===== src/rtl/ste_io_slave_if.sv =====
// STEbus I/O slave bus bundle: address, command, strobe, data and acknowledge.
// The master modport drives the cycle; the slave modport answers it.
interface ste_io_slave_if #(
  parameter int ADR_W = 12
);
  logic [ADR_W-1:0] adr;
  logic [2:0]       cm;
  logic             strobe_n;
  logic [7:0]       dat_in;
  logic [7:0]       dat_out;
  logic             dat_oe;
  logic             datack_n;
  logic             trferr_n;

  modport master (
    output adr,
    output cm,
    output strobe_n,
    output dat_in,
    input  dat_out,
    input  dat_oe,
    input  datack_n,
    input  trferr_n
  );

  modport slave (
    input  adr,
    input  cm,
    input  strobe_n,
    input  dat_in,
    output dat_out,
    output dat_oe,
    output datack_n,
    output trferr_n
  );
endinterface


===== src/rtl/ste_io_slave.sv =====
// STEbus I/O slave: 4 r/w registers plus an ID byte in an 8-byte window.
// Define STE_IO_SLAVE_TRFERR_EN to answer offsets 5..7 with TRFERR*.
module ste_io_slave #(
  parameter int               ADR_W       = 12,
  parameter logic [ADR_W-1:0] BASE_ADR    = ADR_W'(12'h100),
  parameter int               WAIT_CYCLES = 2,
  parameter logic [7:0]       ID_VALUE    = 8'h5A
) (
  input  logic              clk,
  input  logic              rst_n,
  ste_io_slave_if.slave     bus,
  output logic [7:0]        ctrl_out
);

  typedef enum logic [1:0] {
    S_IDLE,
    S_WAIT,
    S_ACK,
    S_REL
  } state_e;

  localparam logic [3:0] WAIT_LD = 4'(WAIT_CYCLES);

  state_e          state_q, state_d;
  logic            s1_q, s1_d;
  logic            s2_q, s2_d;
  logic [3:0]      cnt_q, cnt_d;
  logic [2:0]      off_q, off_d;
  logic            rd_q, rd_d;
  logic [7:0]      wdat_q, wdat_d;
  logic [3:0][7:0] regs_q, regs_d;
  logic [7:0]      dat_out_q, dat_out_d;
  logic            dat_oe_q, dat_oe_d;
  logic            datack_n_q, datack_n_d;
  logic            trferr_n_q, trferr_n_d;

  logic            sel;
  logic            cyc_rd;
  logic            cyc_wr;
  logic            ack_go;
  logic [2:0]      ack_off;
  logic            ack_rd;
  logic [7:0]      ack_wdat;

  function automatic logic [7:0] rd_mux(
    input logic [2:0]      off,
    input logic [3:0][7:0] regs
  );
    logic [7:0] r;
    unique case (1'b1)
      !off[2]:       r = regs[off[1:0]];
      off == 3'd4:   r = ID_VALUE;
      default:       r = 8'h00;
    endcase
    return r;
  endfunction

  function automatic logic err_off(input logic [2:0] off);
`ifdef STE_IO_SLAVE_TRFERR_EN
    return off[2] & (off[1] | off[0]);
`else
    return 1'b0 & off[0];
`endif
  endfunction

  assign sel    = bus.adr[ADR_W-1:3] == BASE_ADR[ADR_W-1:3];
  assign cyc_rd = bus.cm == 3'b101;
  assign cyc_wr = bus.cm == 3'b100;

  always_comb begin
    state_d    = state_q;
    s1_d       = bus.strobe_n;
    s2_d       = s1_q;
    cnt_d      = cnt_q;
    off_d      = off_q;
    rd_d       = rd_q;
    wdat_d     = wdat_q;
    regs_d     = regs_q;
    dat_out_d  = dat_out_q;
    dat_oe_d   = dat_oe_q;
    datack_n_d = datack_n_q;
    trferr_n_d = trferr_n_q;
    ack_go     = 1'b0;
    ack_off    = off_q;
    ack_rd     = rd_q;
    ack_wdat   = wdat_q;

    unique case (state_q)
      S_IDLE: begin
        if (!s2_q && sel && (cyc_rd || cyc_wr)) begin
          off_d     = bus.adr[2:0];
          rd_d      = cyc_rd;
          wdat_d    = bus.dat_in;
          cnt_d     = WAIT_LD;
          dat_oe_d  = cyc_rd;
          dat_out_d = cyc_rd ? rd_mux(bus.adr[2:0], regs_q) : 8'h00;
          if (WAIT_CYCLES == 0) begin
            // No wait states: acknowledge straight from the capture edge
            state_d  = S_ACK;
            ack_go   = 1'b1;
            ack_off  = bus.adr[2:0];
            ack_rd   = cyc_rd;
            ack_wdat = bus.dat_in;
          end else begin
            state_d = S_WAIT;
          end
        end
      end
      S_WAIT: begin
        if (s2_q) begin
          state_d   = S_IDLE;
          dat_oe_d  = 1'b0;
          dat_out_d = 8'h00;
        end else if (cnt_q == 4'd0) begin
          state_d = S_ACK;
          ack_go  = 1'b1;
        end else begin
          cnt_d = cnt_q - 4'd1;
        end
      end
      S_ACK: begin
        if (s2_q) begin
          state_d    = S_REL;
          datack_n_d = 1'b1;
          trferr_n_d = 1'b1;
          dat_oe_d   = 1'b0;
          dat_out_d  = 8'h00;
        end
      end
      S_REL: begin
        state_d = S_IDLE;
      end
      default: begin
        state_d = S_IDLE;
      end
    endcase

    if (ack_go) begin
      if (err_off(ack_off)) begin
        trferr_n_d = 1'b0;
      end else begin
        datack_n_d = 1'b0;
      end
      if (!ack_rd && !ack_off[2]) begin
        regs_d[ack_off[1:0]] = ack_wdat;
      end
    end
  end

  always_ff @(posedge clk) begin
    if (!rst_n) begin
      state_q    <= S_IDLE;
      s1_q       <= 1'b1;
      s2_q       <= 1'b1;
      cnt_q      <= 4'd0;
      off_q      <= 3'd0;
      rd_q       <= 1'b0;
      wdat_q     <= 8'h00;
      regs_q     <= '0;
      dat_out_q  <= 8'h00;
      dat_oe_q   <= 1'b0;
      datack_n_q <= 1'b1;
      trferr_n_q <= 1'b1;
    end else begin
      state_q    <= state_d;
      s1_q       <= s1_d;
      s2_q       <= s2_d;
      cnt_q      <= cnt_d;
      off_q      <= off_d;
      rd_q       <= rd_d;
      wdat_q     <= wdat_d;
      regs_q     <= regs_d;
      dat_out_q  <= dat_out_d;
      dat_oe_q   <= dat_oe_d;
      datack_n_q <= datack_n_d;
      trferr_n_q <= trferr_n_d;
    end
  end

  assign bus.dat_out  = dat_out_q;
  assign bus.dat_oe   = dat_oe_q;
  assign bus.datack_n = datack_n_q;
  assign bus.trferr_n = trferr_n_q;
  assign ctrl_out     = regs_q[0];

endmodule


===== src/flat_wrapper.sv =====
// flat-port wrapper written by rule: the top's interface ports become plain ports
module ste_io_slave_flat 
#(
  parameter int               ADR_W       = 12,
  parameter logic [ADR_W-1:0] BASE_ADR    = ADR_W'(12'h100),
  parameter int               WAIT_CYCLES = 2,
  parameter logic [7:0]       ID_VALUE    = 8'h5A
)
  (clk, rst_n, ctrl_out, bus_adr, bus_cm, bus_strobe_n, bus_dat_in, bus_dat_out, bus_dat_oe, bus_datack_n, bus_trferr_n);
  ste_io_slave_if #(.ADR_W(ADR_W)) bus_i ();
  input  logic clk;
  input  logic rst_n;
  output logic [7:0] ctrl_out;
  input wire logic [$bits(bus_i.adr)-1:0] bus_adr;
  input wire logic [$bits(bus_i.cm)-1:0] bus_cm;
  input wire logic [$bits(bus_i.strobe_n)-1:0] bus_strobe_n;
  input wire logic [$bits(bus_i.dat_in)-1:0] bus_dat_in;
  output wire logic [$bits(bus_i.dat_out)-1:0] bus_dat_out;
  output wire logic [$bits(bus_i.dat_oe)-1:0] bus_dat_oe;
  output wire logic [$bits(bus_i.datack_n)-1:0] bus_datack_n;
  output wire logic [$bits(bus_i.trferr_n)-1:0] bus_trferr_n;
  assign bus_i.adr = bus_adr;
  assign bus_i.cm = bus_cm;
  assign bus_i.strobe_n = bus_strobe_n;
  assign bus_i.dat_in = bus_dat_in;
  assign bus_dat_out = bus_i.dat_out;
  assign bus_dat_oe = bus_i.dat_oe;
  assign bus_datack_n = bus_i.datack_n;
  assign bus_trferr_n = bus_i.trferr_n;
  ste_io_slave #(.ADR_W(ADR_W), .BASE_ADR(BASE_ADR), .WAIT_CYCLES(WAIT_CYCLES), .ID_VALUE(ID_VALUE)) u_core (.clk(clk), .rst_n(rst_n), .bus(bus_i), .ctrl_out(ctrl_out));
endmodule

===== config.mk =====
export PLATFORM = asap7
export DESIGN_NAME = ste_io_slave_flat
export DESIGN_NICKNAME = d
export VERILOG_FILES = /design/src/rtl/ste_io_slave_if.sv /design/src/rtl/ste_io_slave.sv /design/src/flat_wrapper.sv
export SDC_FILE = /design/constraint.sdc
export NUM_CORES = 1
export LEC_CHECK = 0
export BUFFER_PORTS_ARGS = -buffer_cell BUFx2_ASAP7_75t_R
export CAP_MARGIN = 30
export CORE_AREA = 2.5 2.5 14.3 14.5
export CORNER = BC
export CTS_CLUSTER_DIAMETER = 15
export DETAILED_ROUTE_END_ITERATION = 12
export DIE_AREA = 0 0 16.8 17
export PLACE_DENSITY = 0.61
export SYNTH_ARGS = -nofsm -noshare
export SYNTH_HDL_FRONTEND = slang
export SYNTH_SLANG_ARGS = --single-unit

===== constraint.sdc =====
# times in ps, capacitances in fF
create_clock -name clk -period 220 [get_ports clk]
set_clock_uncertainty 10 [all_clocks]
set_input_delay 44 -clock clk [delete_from_list [all_inputs] [get_ports clk]]
set_output_delay 44 -clock clk [all_outputs]
set_load 2 [all_outputs]

===== asap7_excerpts/config.mk =====
# Some lines of asap7/config.mk
# The design's config.mk overrides what is set with ?=.
export DONT_USE_CELLS          = *x1p*_ASAP7* *xp*_ASAP7*
export DONT_USE_CELLS          += SDF* ICG*
export PLACE_DENSITY ?= 0.60
export MIN_ROUTING_LAYER       ?= M2
export MIN_CLK_ROUTING_LAYER   ?= M4
export MAX_ROUTING_LAYER       ?= M7

===== asap7_excerpts/tech.lef =====
# Some lines of asap7/lef/asap7_tech_1x_201209.lef
LAYER M1
  TYPE ROUTING ;
  DIRECTION VERTICAL ;
  PITCH 0.036 ;
  WIDTH 0.018 ;
END M1
LAYER M2
  TYPE ROUTING ;
  DIRECTION HORIZONTAL ;
  WIDTH 0.018 ;
  PITCH 0.045 0.036 ;
END M2
LAYER M3
  TYPE ROUTING ;
  DIRECTION VERTICAL ;
  PITCH 0.036 ;
  WIDTH 0.018 ;
END M3
LAYER M4
  TYPE ROUTING ;
  DIRECTION HORIZONTAL ;
  PITCH 0.048 ;
  WIDTH 0.024 ;
END M4
LAYER M5
  TYPE ROUTING ;
  DIRECTION VERTICAL ;
  PITCH 0.048 ;
  WIDTH 0.024 ;
END M5
LAYER M6
  TYPE ROUTING ;
  DIRECTION HORIZONTAL ;
  PITCH 0.064 ;
  WIDTH 0.032 ;
END M6
LAYER M7
  TYPE ROUTING ;
  DIRECTION VERTICAL ;
  PITCH 0.064 ;
  WIDTH 0.032 ;
  TYPE ROUTING ;
  DIRECTION VERTICAL ;
END M7
# Some lines of asap7/lef/asap7sc7p5t_28_R_1x_220121a.lef
SITE asap7sc7p5t
  CLASS CORE ;
  SIZE 0.054 BY 0.270 ;
END asap7sc7p5t

===== asap7_excerpts/setRC.tcl =====
# Some lines of asap7/setRC.tcl
# Resistance in kohm and capacitance in fF, per um of wire. Final timing uses extracted values instead.
set_layer_rc -layer M2 -resistance 4.62311E-02 -capacitance 1.84542E-01
set_layer_rc -layer M3 -resistance 3.63251E-02 -capacitance 1.53955E-01
set_layer_rc -layer M4 -resistance 2.03083E-02 -capacitance 1.89434E-01
set_layer_rc -layer M5 -resistance 1.93005E-02 -capacitance 1.71593E-01
set_layer_rc -layer M6 -resistance 1.18619E-02 -capacitance 1.76146E-01
set_layer_rc -layer M7 -resistance 1.25311E-02 -capacitance 1.47030E-01
set_wire_rc -signal -resistance 3.23151E-02 -capacitance 1.73323E-01
set_wire_rc -clock -resistance 5.13971E-02 -capacitance 1.44549E-01

===== asap7_excerpts/cells.lib =====
/* Parts of the Liberty data used for synthesis and timing (excerpt, values as in the source).
   Cells: for some kinds of gate, the type with the most total area after synthesis of run 1. Some
   cells of the worst setup path after layout of run 1 are included. Delay tables are given for some
   arcs of that path. Of an arc's conditions, only those that set its delay on the path are kept.
   The other tables are samples, cut to their first index points. All files have the units and
   conditions of the first. Everything else is left out. */
/* asap7/lib/NLDM/asap7sc7p5t_INVBUF_RVT_FF_nldm_220122.lib.gz */
library (asap7sc7p5t_INVBUF_RVT_FF_nldm_211120) {
  delay_model : table_lookup;
  capacitive_load_unit (1,ff);
  leakage_power_unit : "1pW";
  time_unit : "1ps";
  voltage_unit : "1V";
  nom_temperature : 0;
  nom_voltage : 0.77;
  operating_conditions (PVT_0P77V_0C) {
    process : 1;
    temperature : 0;
    voltage : 0.77;
  }
  lu_table_template (delay_template_7x7_x1) {
    variable_1 : input_net_transition;
    variable_2 : total_output_net_capacitance;
  }
  cell (INVx1_ASAP7_75t_R) {
    area : 0.04374;
    leakage_power () {
      value : 32.6162;
    }
    pin (Y) {
      direction : output;
      function : "!A";
      timing () {
        related_pin : "A";
        timing_sense : negative_unate;
        timing_type : combinational;
        cell_fall (delay_template_7x7_x1) {
          index_1 ("5, 10, 20, 40, 80, 160, 320");
          index_2 ("0.72, 1.44, 2.88, 5.76, 11.52, 23.04, 46.08");
          values ( \
            "4.69356, 6.37879, 9.72935, 16.3992, 29.7051, 56.2699, 109.458", \
            "5.91043, 7.93671, 11.3697, 17.9746, 31.2557, 57.8164, 110.967", \
            "7.4414, 10.1602, 14.3589, 21.2492, 34.4354, 61.0358, 114.182", \
            "9.35102, 13.0167, 18.6943, 27.2499, 40.9069, 67.4718, 120.526", \
            "11.6061, 16.525, 24.021, 35.6269, 53.035, 80.1167, 133.667", \
            "14.0438, 20.6049, 30.6629, 45.8437, 69.4384, 104.651, 159.314", \
            "15.9662, 24.7547, 38.2493, 58.9832, 90.5531, 137.12, 207.424" \
          );
        }
      }
    }
    pin (A) {
      direction : input;
      capacitance : 0.683716;
    }
  }
}
/* asap7/lib/NLDM/asap7sc7p5t_OA_RVT_FF_nldm_211120.lib.gz */
library (asap7sc7p5t_OA_RVT_FF_nldm_211120) {
  lu_table_template (delay_template_7x7_x1) {
    variable_1 : input_net_transition;
    variable_2 : total_output_net_capacitance;
  }
  power_lut_template (power_template_7x7_x1) {
    variable_1 : input_transition_time;
    variable_2 : total_output_net_capacitance;
  }
  cell (OA211x2_ASAP7_75t_R) {
    area : 0.11664;
    leakage_power () {
      value : 109.87;
    }
    pin (Y) {
      direction : output;
      function : "(A1 * B * C) + (A2 * B * C)";
      timing () {
        related_pin : "B";
        timing_sense : positive_unate;
        timing_type : combinational;
        when : "(A1 * !A2 * C)";
        cell_rise (delay_template_7x7_x1) {
          index_1 ("5, 10, 20, 40, 80, 160, 320");
          index_2 ("1.44, 2.88, 5.76, 11.52, 23.04, 46.08, 92.16");
          values ( \
            "19.9853, 22.859, 27.6357, 35.9594, 51.4934, 81.8854, 142.439", \
            "21.0047, 23.8775, 28.6563, 36.9866, 52.5196, 82.9174, 143.468", \
            "23.1398, 26.0131, 30.7879, 39.1017, 54.6335, 85.0333, 145.587", \
            "26.4805, 29.3783, 34.2161, 42.6223, 58.17, 88.5883, 149.136", \
            "31.1731, 34.1676, 39.0616, 47.5133, 63.1819, 93.7542, 154.264", \
            "36.3598, 39.571, 44.6272, 53.0895, 68.7343, 99.3143, 159.993", \
            "40.5788, 44.1709, 49.7275, 58.5501, 74.2858, 104.497, 165.414" \
          );
        }
      }
      internal_power () {
        related_pin : "C";
        when : "(!A1 * A2 * B)";
        rise_power (power_template_7x7_x1) {
          index_1 ("5, 10");
          index_2 ("1.44, 2.88");
          values ( \
            "0.241871, 0.248194", \
            "0.239628, 0.245737" \
          );
        }
      }
    }
    pin (A1) {
      direction : input;
      capacitance : 0.541166;
    }
    pin (A2) {
      direction : input;
      capacitance : 0.570419;
    }
    pin (B) {
      direction : input;
      capacitance : 0.437017;
    }
    pin (C) {
      direction : input;
      capacitance : 0.447261;
    }
  }
}
/* asap7/lib/NLDM/asap7sc7p5t_SIMPLE_RVT_FF_nldm_211120.lib.gz */
library (asap7sc7p5t_SIMPLE_RVT_FF_nldm_250407) {
  lu_table_template (delay_template_7x7) {
    variable_1 : input_net_transition;
    variable_2 : total_output_net_capacitance;
  }
  cell (NAND2x1_ASAP7_75t_R) {
    area : 0.08748;
    cell_leakage_power : 73.0228;
    leakage_power () {
      value : 73.0228;
    }
    pin (Y) {
      direction : output;
      function : "(!A) + (!B)";
      timing () {
        related_pin : "B";
        timing_sense : negative_unate;
        timing_type : combinational;
        cell_rise (delay_template_7x7) {
          index_1 ("5, 10, 20, 40, 80, 160, 320");
          index_2 ("0.72, 1.44, 2.88, 5.76, 11.52, 23.04, 46.08");
          values ( \
            "6.22961, 8.31209, 12.2772, 19.9626, 35.14, 65.3641, 125.764", \
            "7.80387, 9.91639, 13.8902, 21.6295, 36.8554, 67.1283, 127.512", \
            "10.0462, 12.84, 17.2648, 25.0184, 40.2995, 70.6058, 131.058", \
            "13.3297, 16.99, 22.7989, 31.8865, 47.2529, 77.6117, 138.115", \
            "18.2496, 23.0692, 30.6842, 42.7136, 61.0688, 91.7357, 152.261", \
            "25.8527, 32.0535, 42.1948, 58.0262, 82.2779, 119.461, 180.477", \
            "38.1517, 46.3585, 59.5284, 80.5217, 112.785, 161.697, 236.168" \
          );
        }
      }
    }
    pin (A) {
      direction : input;
      capacitance : 1.07898;
    }
    pin (B) {
      direction : input;
      capacitance : 1.08055;
    }
  }
}
/* asap7/lib/NLDM/asap7sc7p5t_SEQ_RVT_FF_nldm_220123.lib */
library (asap7sc7p5t_SEQ_RVT_FF_nldm_220123) {
  power_lut_template (passive_power_template_7x1) {
    variable_1 : input_transition_time;
  }
  cell (DFFHQNx1_ASAP7_75t_R) {
    area : 0.2916;
    leakage_power () {
      value : 150.698;
    }
    pin (QN) {
      direction : output;
      function : "IQN";
    }
    pin (CLK) {
      direction : input;
      capacitance : 0.52201;
      internal_power () {
        when : "(!D * !QN)";
        fall_power (passive_power_template_7x1) {
          index_1 ("5, 10");
          values ( \
            "0.729938, 0.724046" \
          );
        }
      }
    }
    pin (D) {
      direction : input;
      capacitance : 0.62135;
    }
    ff (IQN,IQNN) {
      clocked_on : "CLK";
      next_state : "!D";
    }
  }
}

## Word-level counts from Yosys, hierarchy flattened

Cells that the tools add are included.

| word-level totals | value |
|---|---|
| flip-flop bits (word level) | 62 |
| bits in latches | 0 |
| bits in writable memories | 0 |
| ROM bits | 0 |
| bits of input ports | 26 |
| output and inout port bits | 19 |
| memories | 0 |

| operators by class | value |
|---|---|
| $add $sub $neg | 1 |
| $mul | 0 |
| divide/modulo/power cells | 0 |
| order comparisons | 3 |
| eq/ne operators | 13 |
| shifts and indexed selects | 0 |
| multiplexer cells | 28 |
| bitwise logic cells | 0 |
| reductions and logical operators | 22 |

Operators with widths:

| operator | number |
|---|---|
| $mux W8 | 5 |
| $bwmux W32 | 1 |
| $pmux W8 S2 | 2 |
| $bmux W8 S2 | 1 |
| $demux W8 S2 | 1 |
| $mux W4 | 3 |
| $eq A3 B3 Y1 const B | 3 |
| $eq A9 B6 Y1 const B | 1 |
| $mux W1 | 8 |
| $mux W2 | 4 |
| $pmux W2 S4 | 1 |
| $pmux W4 S2 | 1 |
| $reduce_bool A2 Y1 | 4 |
| $lt A2 B3 Y1 const B | 2 |
| $ne A2 B1 Y1 const B | 3 |
| $reduce_and A2 Y1 | 3 |
| $reduce_and A3 Y1 | 2 |
| $eq A2 B2 Y1 const B | 2 |
| $logic_and A1 B1 Y1 | 4 |
| $logic_not A1 Y1 | 4 |
| $logic_not A4 Y1 | 1 |
| $ne A2 B2 Y1 const B | 2 |
| $reduce_and A4 Y1 | 1 |
| $sub A4 B1 Y4 const B | 1 |
| other kinds (7) | 7 |

## Depth between registers and ports, before layout

Gate-level depths: netlist of run 1.

| logic depth | value |
|---|---|
| word-level depth | 6 |
| depth in mapped cells | 7 |
| depth with buffers taken out | 5 |

## Worst setup path before layout of run 1

No wires, ideal clock.

| timing | value |
|---|---|
| kind | in2reg |
| start point | input bus_adr[9] |
| end point | register u_core.off_q[0], in the netlist u_core.ack_off[0] |
| library setup time | 15.2 ps |
| arrival | 195.1 ps |
| slack | -0.3 ps |
| stages | 6 |
| cells stage by stage | OR4x1 -> OR5x1 -> OR3x2 -> BUFx3 -> NAND2x1 -> OA211x2 |

| between the ends | value |
|---|---|
| word-level cells in the longest chain between the ends | 4 |

RTL lines:

| what | RTL line | source |
|---|---|---|
| start: declaration | flat_wrapper.sv:14 | `input wire logic [$bits(bus_i.adr)-1:0] bus_adr;` |
| $eq A9 B6 Y1 | ste_io_slave.sv:66 | `assign sel = bus.adr[ADR_W-1:3] == BASE_ADR[ADR_W-1:3];` |
| $logic_and A1 B1 Y1 (2 in series) | ste_io_slave.sv:90 | `if (!s2_q && sel && (cyc_rd \|\| cyc_wr)) begin` |
| $reduce_and A2 Y1 (no line) | - |  |
| end signal: assignment | ste_io_slave.sv:156 | `off_q <= 3'd0;` |
| end signal: assignment | ste_io_slave.sv:169 | `off_q <= off_d;` |
| end: declaration | ste_io_slave.sv:28 | `logic [2:0] off_q, off_d;` |

No other way between the ends.
A chain may end at the register's enable or synchronous reset.

## Worst setup path after layout of run 1

| timing | value |
|---|---|
| start point | register u_core.cnt_q[2] |
| end point | register u_core.regs_q[10] (netlist name) |

| between the ends | value |
|---|---|
| word-level cells in the longest chain between the ends | 5 |

RTL lines:

| what | RTL line | source |
|---|---|---|
| start: declaration | ste_io_slave.sv:27 | `logic [3:0] cnt_q, cnt_d;` |
| start signal: assignment | ste_io_slave.sv:168 | `cnt_q <= cnt_d;` |
| $logic_not A4 Y1 | ste_io_slave.sv:114 | `end else if (cnt_q == 4'd0) begin` |
| $mux W1 | ste_io_slave.sv:114 |  |
| $mux W1 | ste_io_slave.sv:110 | `if (s2_q) begin` |
| $mux W1 | ste_io_slave.sv:88 | `unique case (state_q)` |
| $reduce_and A2 Y1 (no line) | - |  |
| end signal: assignment | ste_io_slave.sv:172 | `regs_q <= regs_d;` |
| end: declaration | ste_io_slave.sv:31 | `logic [3:0][7:0] regs_q, regs_d;` |

No other way between the ends.

## Cells and area after synthesis of run 1, for the excerpt's cell types

Instances and area:

| library cell | number | total area (um^2) |
|---|---|---|
| DFFHQNx1 | 62 | 18.079 |
| OA211x2 | 64 | 7.465 |
| NAND2x1 | 55 | 4.811 |
| INVx1 | 46 | 2.012 |
| other types (23) | 115 | 10.993 |
| all cells | 342 | 43.361 |

## Worst setup path after layout of run 1, arc by arc

Loads are pin plus wire capacitance. Wire resistance can move a delay away from a plain table lookup.

| start of the path | value |
|---|---|
| kind | reg2reg |
| launch clock arrival | 46.1 ps |

Arc by arc:

| library cell | arc | edge in and out | wire delay to the input (ps) | slew at the input (ps) | fanout | load (fF) | cell delay (ps) | arrival at the output (ps) |
|---|---|---|---|---|---|---|---|---|
| DFFHQNx1 | CLK->QN | rise->rise | 0.0 | 15.8 | 2 | 1.69 | 41.0 | 87.1 |
| AND4x1 | C->Y | rise->rise | 0.2 | 19.0 | 5 | 4.68 | 36.0 | 123.3 |
| INVx1 | A->Y | rise->fall | 0.4 | 34.6 | 3 | 2.59 | 16.4 | 140.2 |
| OR5x1 | C->Y | fall->fall | 0.1 | 20.9 | 1 | 0.82 | 33.0 | 173.3 |
| BUFx3 | A->Y | fall->fall | 0.1 | 11.8 | 16 | 16.26 | 24.4 | 197.8 |
| NAND2x1 | B->Y | fall->rise | 4.7 | 36.1 | 1 | 0.59 | 12.0 | 214.5 |
| OA211x2 | B->Y | rise->rise | 0.1 | 13.0 | 1 | 0.95 | 20.6 | 235.2 |

| end of the path | value |
|---|---|
| arrival | 235.3 ps |
| required time | 249.1 ps |
| slack | 13.8 ps |

==> flow_summary.ini, run 1 <==
[outcome]
outcome = completed

[synth]
synth.avg_cell_area_um2 = 0.127
synthCells = 342
ys_async_sr_fraction_pct = 0
yosys_warnings = 1
synth.area.top_cells = DFFHQNx1 (42%), OA211x2 (17%), NAND2x1 (11%), INVx1 (4.6%), AO21x1 (3.6%)
seq_area_frac_synth_pct = 41.7
yosysTopAreaCell = DFFHQNx1
syn_area_um2 = 43.4
netlist.area_leader.share_pct = 41.7
yosysUniqueCellTypes = 27
ys_ff_latch = 62
syn_nets = 368
ys.flop_type = DFFHQNx1

[timing]
relSlewSlack_pct = 82.1
setup_viol = 0
finalHoldViolCount = 0
worstMarginPinSlew_ps = 57.2
min_period_ps = 206
max_clock_freq_mhz = 4850
rsz0062_at_grt = no
maxSlewViolCount = 0
fin_crit_sh_pct = 93.7

[floorplanning]
start_util_pct = 31.9
die-area_um2 = 286
placementRows = 43
core_area_um2 = 136
fp.dieH_um = 17
io_pins = 45
die_w_um = 16.8

[power]
sw_frac_of_total_pct = 22.2
power.leakage_nw = 35.8
finalPower_w = 0.000848
clock_power_share_pct = 45.4
vdd_ir_drop_max_v = 0.00428
switching_power_w = 0.000188
p_int_w = 0.000659
p_comb_share_pct = 4.5
p_seq_share_pct = 50.1
power.density_mw_per_mm2 = 16700

[drt]
first_iter_violations = 96
dr.pass1.iters = 4
route.detailed.drc = 0
vias = 3064
avgViaCountPerCell = 6.42
wl_per_cell_um = 1.92
ant_nets = 0
routed_wl_um = 916

[global_routing]
grt-ovfl-total = 0
grtUsageTotal_pct = 4.00
grt_pass1_vias = 2722
grt_max_degree = 52
grt_pass1_wl_mm = 1.43

[flow_run]
maxCapViolations = 0

[critical_path]
cpMaxStageDelayCell = DFFHQNx1
r2r_slack_ps = 14
crit_required_ps = 249
start_kind = flop
crit_start = u_core.cnt_q[2]$_SDFFE_PN0P_
crit_chain = AND4x1 -> INVx1 -> OR5x1 -> BUFx3 -> NAND2x1 -> OA211x2
critPathMaxStageDelay_ps = 41
cp_data_arrival_time_ps = 235
r2r_cells = 6
crit_path_end_kind = flop
crit_fanout = 16
worst-path-buf-inv = 2
cpLargestDelayFamily = simple AND/OR/NAND/NOR gates
path_class = reg -> reg
path_depth = 6
r2r-start = u_core.cnt_q[2]$_SDFFE_PN0P_

[cts]
path_clk_slew_ps = 16
cts_htree_levels = 3
clockBufferDepth = 2
numCtsBuffers = 9
clk_latency_ps = 47
clkSinkCount = 62
cts_tree = built
root_buffer = BUFx4

[min_path]
worstHoldPathCells = 2
min_from = rst_n
hold_path_class = in -> reg

[layout]
most-common-layout-cells = OA211x2 (64), DFFHQNx1 (62), NAND2x1 (55)
drive_above_1_share_pct = 44.2
final_common_cell = OA211x2
area_growth_pct = 16.8
utilization_pct = 37.2
antennaDiodeCount = 0
final_cells = 477
layout.nets = 412

[placement]
hpwl_um = 664
globalplace.congestion = 0.532
port-buffer-count = 43
post-place-cells = 460
[power groups by stage]
stage | clock network [W] | logic [W] | registers, W
floorplan | 0 | 0.0000240 | 0.000440
global placement | 0 | 0.0000377 | 0.000440
detailed placement | 0 | 0.0000379 | 0.000440
CTS | 0.000391 | 0.0000383 | 0.000424
global route | 0.000406 | 0.0000403 | 0.000424
finish | 0.000385 | 0.0000382 | 0.000424
[area by class of cell]
class,count,area (µm²)
Timing Repair Buffer,61,4.93
Multi-Input combinational cell,205,21.0
Clock inverter,3,0.248
Inverter,46,2.01
Clock buffer,13,1.82
Sequential cell,62,18.1
Tap cell,86,2.51
Fill cell,659,85.4
Tie cell,1,0.0437
[final timing paths]
path / endpoint
worst max register to register: u_core.regs_q[10]$_SDFFE_PN0P_
worst min register to register: u_core.s2_q$_SDFF_PN1_
worst min-delay path: u_core.s2_q$_SDFF_PN1_
worst max-delay path: u_core.regs_q[10]$_SDFFE_PN0P_
[cell usage after synthesis, types with 5 or more instances]
cell type	number
DFFHQNx1	62
OA21x2	13
OR2x2	6
BUFx2	21
INVx1	46
AO21x1	18
BUFx3	6
OR3x1	5
OA211x2	64
OAI21x1	6
NAND2x1	55
AND2x2	8
AND3x1	8
[layer usage]
metal  wire (µm)  part of all wire, %  vias to the layer above  track usage (%)
M4            88                  9.6                       30             1.99
M7             0                    0                        -                0
M1             -                    -                     1253                -
M3           379                   41                      148             6.57
M6             0                    0                        0                0
M5            43                  4.7                        0             1.95
M2           405                   44                     1633             9.25
[metrics by stage]
| step | setup slack [ps] | cell area (µm²) | hold slack, ps | setup TNS [ps] |
|---|---|---|---|---|
| final | 13.8 | 50.7 | 4.49 | 0 |
| after detailed placement | -8.85 | 48.5 | 21.1 | -121 |
| after global placement | -7.49 | 48.5 | 21.3 | -105 |
| after global routing | 6.06 | 50.7 | 2.43 | 0 |
| after floorplan | 1.80 | 43.4 | 20.4 | 0 |
| after CTS | 15.7 | 50.7 | 3.31 | 0 |
[sequential cells by signal (all words and copies together), names as in the netlist]
register / cells
u_core.cnt_q: 4
u_core.ack_off: 3
u_core.bus.datack_n: 1
u_core.s1_q: 1
u_core.regs_q: 24
u_core.ack_wdat: 8
u_core.bus.dat_out: 8
u_core.state_q: 2
u_core.ack_rd: 1
u_core.bus.dat_oe: 1
u_core.ctrl_out: 8
u_core.s2_q: 1
[cell families after synthesis]
kind of cell | Yosys count | share of synthesized area [%]
DFF | 62 | 41.7
buffers and inverters | 74 | 9.72
other | 1 | 0.101
AOI/OAI and AO/OA | 106 | 26.9
xor gates and xnor gates | 2 | 0.740
and+or+nand+nor | 97 | 20.8
[timing repair]
item | 4_1_cts | 5_1_grt
setup buffers | 0 | 0
gates resized for setup | 0 | 0
endpoints found under the hold margin | 1 | 0
setup endpoints to repair | 0 | 0
hold buffers | 1 | 0
No activity file was read; power rests on OpenSTA's default activity.
==> inputs of run 2 (changes only) <==
PLACE_DENSITY = 0.5   (was 0.61)
REMOVE_ABC_BUFFERS = 1   (was default)
==> run 2 against run 1 <==
Compared with the run above:
- core utilization about the same
- largest power group unchanged
- combinational power increased by 2%
- count of clock-buffer cells in the layout increased by 3
- clock power decreased by 17%
- cell count increased by 1.0%
==> flow_summary.ini, run 2 (synthesis results as in run 1) <==
[outcome]
outcome = completed

[layout]
area_growth_pct = 17.0
most-common-layout-cells = OA211x2 (64), DFFHQNx1 (62), NAND2x1 (55)
utilization_pct = 37.3
largest_reg_flops = 24
layout.nets = 417
finalInstanceArea_um2 = 50.7
final_common_cell = OA211x2
regMostFlops = u_core.regs_q
antennaDiodeCount = 0
drive_above_1_share_pct = 44.9

[power]
p_int_w = 0.000610
power.leakage_nw = 36.1
p_seq_share_pct = 54.3
power.density_mw_per_mm2 = 15400
p_comb_share_pct = 5.0
switching_power_w = 0.000172
clock_power_share_pct = 40.7
sw_frac_of_total_pct = 22.0
vdd_ir_drop_max_v = 0.00427
finalPower_w = 0.000782

[flow_run]
maxCapViolations = 0

[timing]
rsz0062_at_grt = no
worstMarginPinSlew_ps = 72.9
min_period_ps = 200
fin_crit_sh_pct = 90.8
maxSlewViolCount = 0
finalHoldViolCount = 0
setup_viol = 0
max_clock_freq_mhz = 5000
relSlewSlack_pct = 77.2

[cts]
clockBufferDepth = 2
cts_tree = built
path_clk_slew_ps = 15
clkSinkCount = 62
numCtsBuffers = 9
cts_htree_levels = 3
post_cts_resized = 0
clk_latency_ps = 46
root_buffer = BUFx4

[floorplanning]
placementRows = 43
start_util_pct = 31.9
die-area_um2 = 286
fp.dieH_um = 17
io_pins = 45
die_w_um = 16.8
core_area_um2 = 136

[placement]
port-buffer-count = 43
globalplace.congestion = 0.538
hpwl_um = 744
dpl_cell_area_um2 = 49.0

[critical_path]
crit_path_end_kind = flop
start_kind = flop
crit_required_ps = 248
r2r_cells = 5
r2r-start = u_core.s2_q$_SDFF_PN1_
path_class = reg -> reg
r2r_slack_ps = 20
rr_endpoint = u_core.regs_q[19]$_SDFFE_PN0P_
cp_data_arrival_time_ps = 228
crit_fanout = 16

[drt]
first_iter_violations = 80
route.detailed.drc = 0
routed_wl_mm = 1.03
vias = 3164
wl_per_cell_um = 2.15
wl_m4_um = 104
wl_m2_um = 435
dr.pass1.iters = 4
avgViaCountPerCell = 6.56
ant_nets = 0
wl_m3_um = 457

[global_routing]
grt_pass1_wl_mm = 1.55
grt_max_degree = 26
grt_pass1_vias = 2865
grt-ovfl-total = 0
grtUsageTotal_pct = 4.46

[min_path]
hold_end = u_core.ack_wdat[5]$_SDFFE_PN0P_
min_from = bus_dat_in[5]
hold_path_class = in -> reg
worstHoldPathCells = 2
==> run 2: final cells by class <==
class	count	area, µm²
Tap cell	86	2.51
Tie cell	1	0.0437
Timing Repair Buffer	66	5.42
Fill cell	679	85.3
Inverter	46	2.01
Sequential cell	62	18.1
Multi-Input combinational cell	205	21.0
Clock buffer	16	1.63
==> run 2: stage by stage <==
stage	hold WS [ps]	std cells	TNS, ps	setup slack [ps]
2_1_floorplan	20.2	314	-254	-20.4
3_3_place_gp	21.2	465	-89.5	-8.26
3_5_place_dp	20.8	465	-89.2	-8.63
4_1_cts	5.19	482	0	22.6
5_1_grt	3.52	482	0	13.5
6_report	6.92	482	0	20.2
==> run 2: how the worst max path moves through the flow <==
stage                                      end                            from  slack [ps]  cells past startpoint
2_1_floorplan     u_core.cnt_q[3]$_SDFFE_PN0P_                      bus_adr[9]         -20                      5
3_3_place_gp   u_core.ack_wdat[5]$_SDFFE_PN0P_                      bus_adr[9]          -8                      7
3_5_place_dp   u_core.ack_wdat[5]$_SDFFE_PN0P_                      bus_adr[9]          -9                      7
4_1_cts         u_core.regs_q[25]$_SDFFE_PN0P_  u_core.state_q[0]$_SDFFE_PN0P_          23                      6
5_1_grt         u_core.regs_q[17]$_SDFFE_PN0P_  u_core.state_q[0]$_SDFFE_PN0P_          13                      5
6_report        u_core.regs_q[19]$_SDFFE_PN0P_          u_core.s2_q$_SDFF_PN1_          20                      5
==> run 2: timing repair <==
item,in CTS,in global routing
hold buffers,1,0
setup buffers,0,0
endpoints found under the hold margin,1,0
setup endpoints to repair,0,0
==> run 2: critical path, stage by stage (launching register included) <==
cell,delay [ps]
DFFHQNx1,51
AND2x2,25
AND5x2,38
NAND2x2,24
NAND2x1,14
OA211x2,21
==> run 2: layer usage <==
| metal | share of wire (%) | global-route usage (%) | vias up |
|---|---|---|---|
| M3 | 44 | 8.11 | 147 |
| M6 | 0 | 0 | 0 |
| M2 | 42 | 9.77 | 1721 |
| M5 | 3.6 | 1.70 | 0 |
| M7 | 0 | 0 | - |
| M1 | - | - | 1263 |
| M4 | 10 | 2.24 | 33 |
==> run 2: power groups by stage <==
stage	logic, W	registers (W)	clock network (W)
floorplan	0.0000125	0.000440	0
CTS	0.0000396	0.000425	0.000322
global route	0.0000415	0.000425	0.000335
detailed placement	0.0000392	0.000440	0
finish	0.0000391	0.000425	0.000318
global placement	0.0000391	0.000440	0
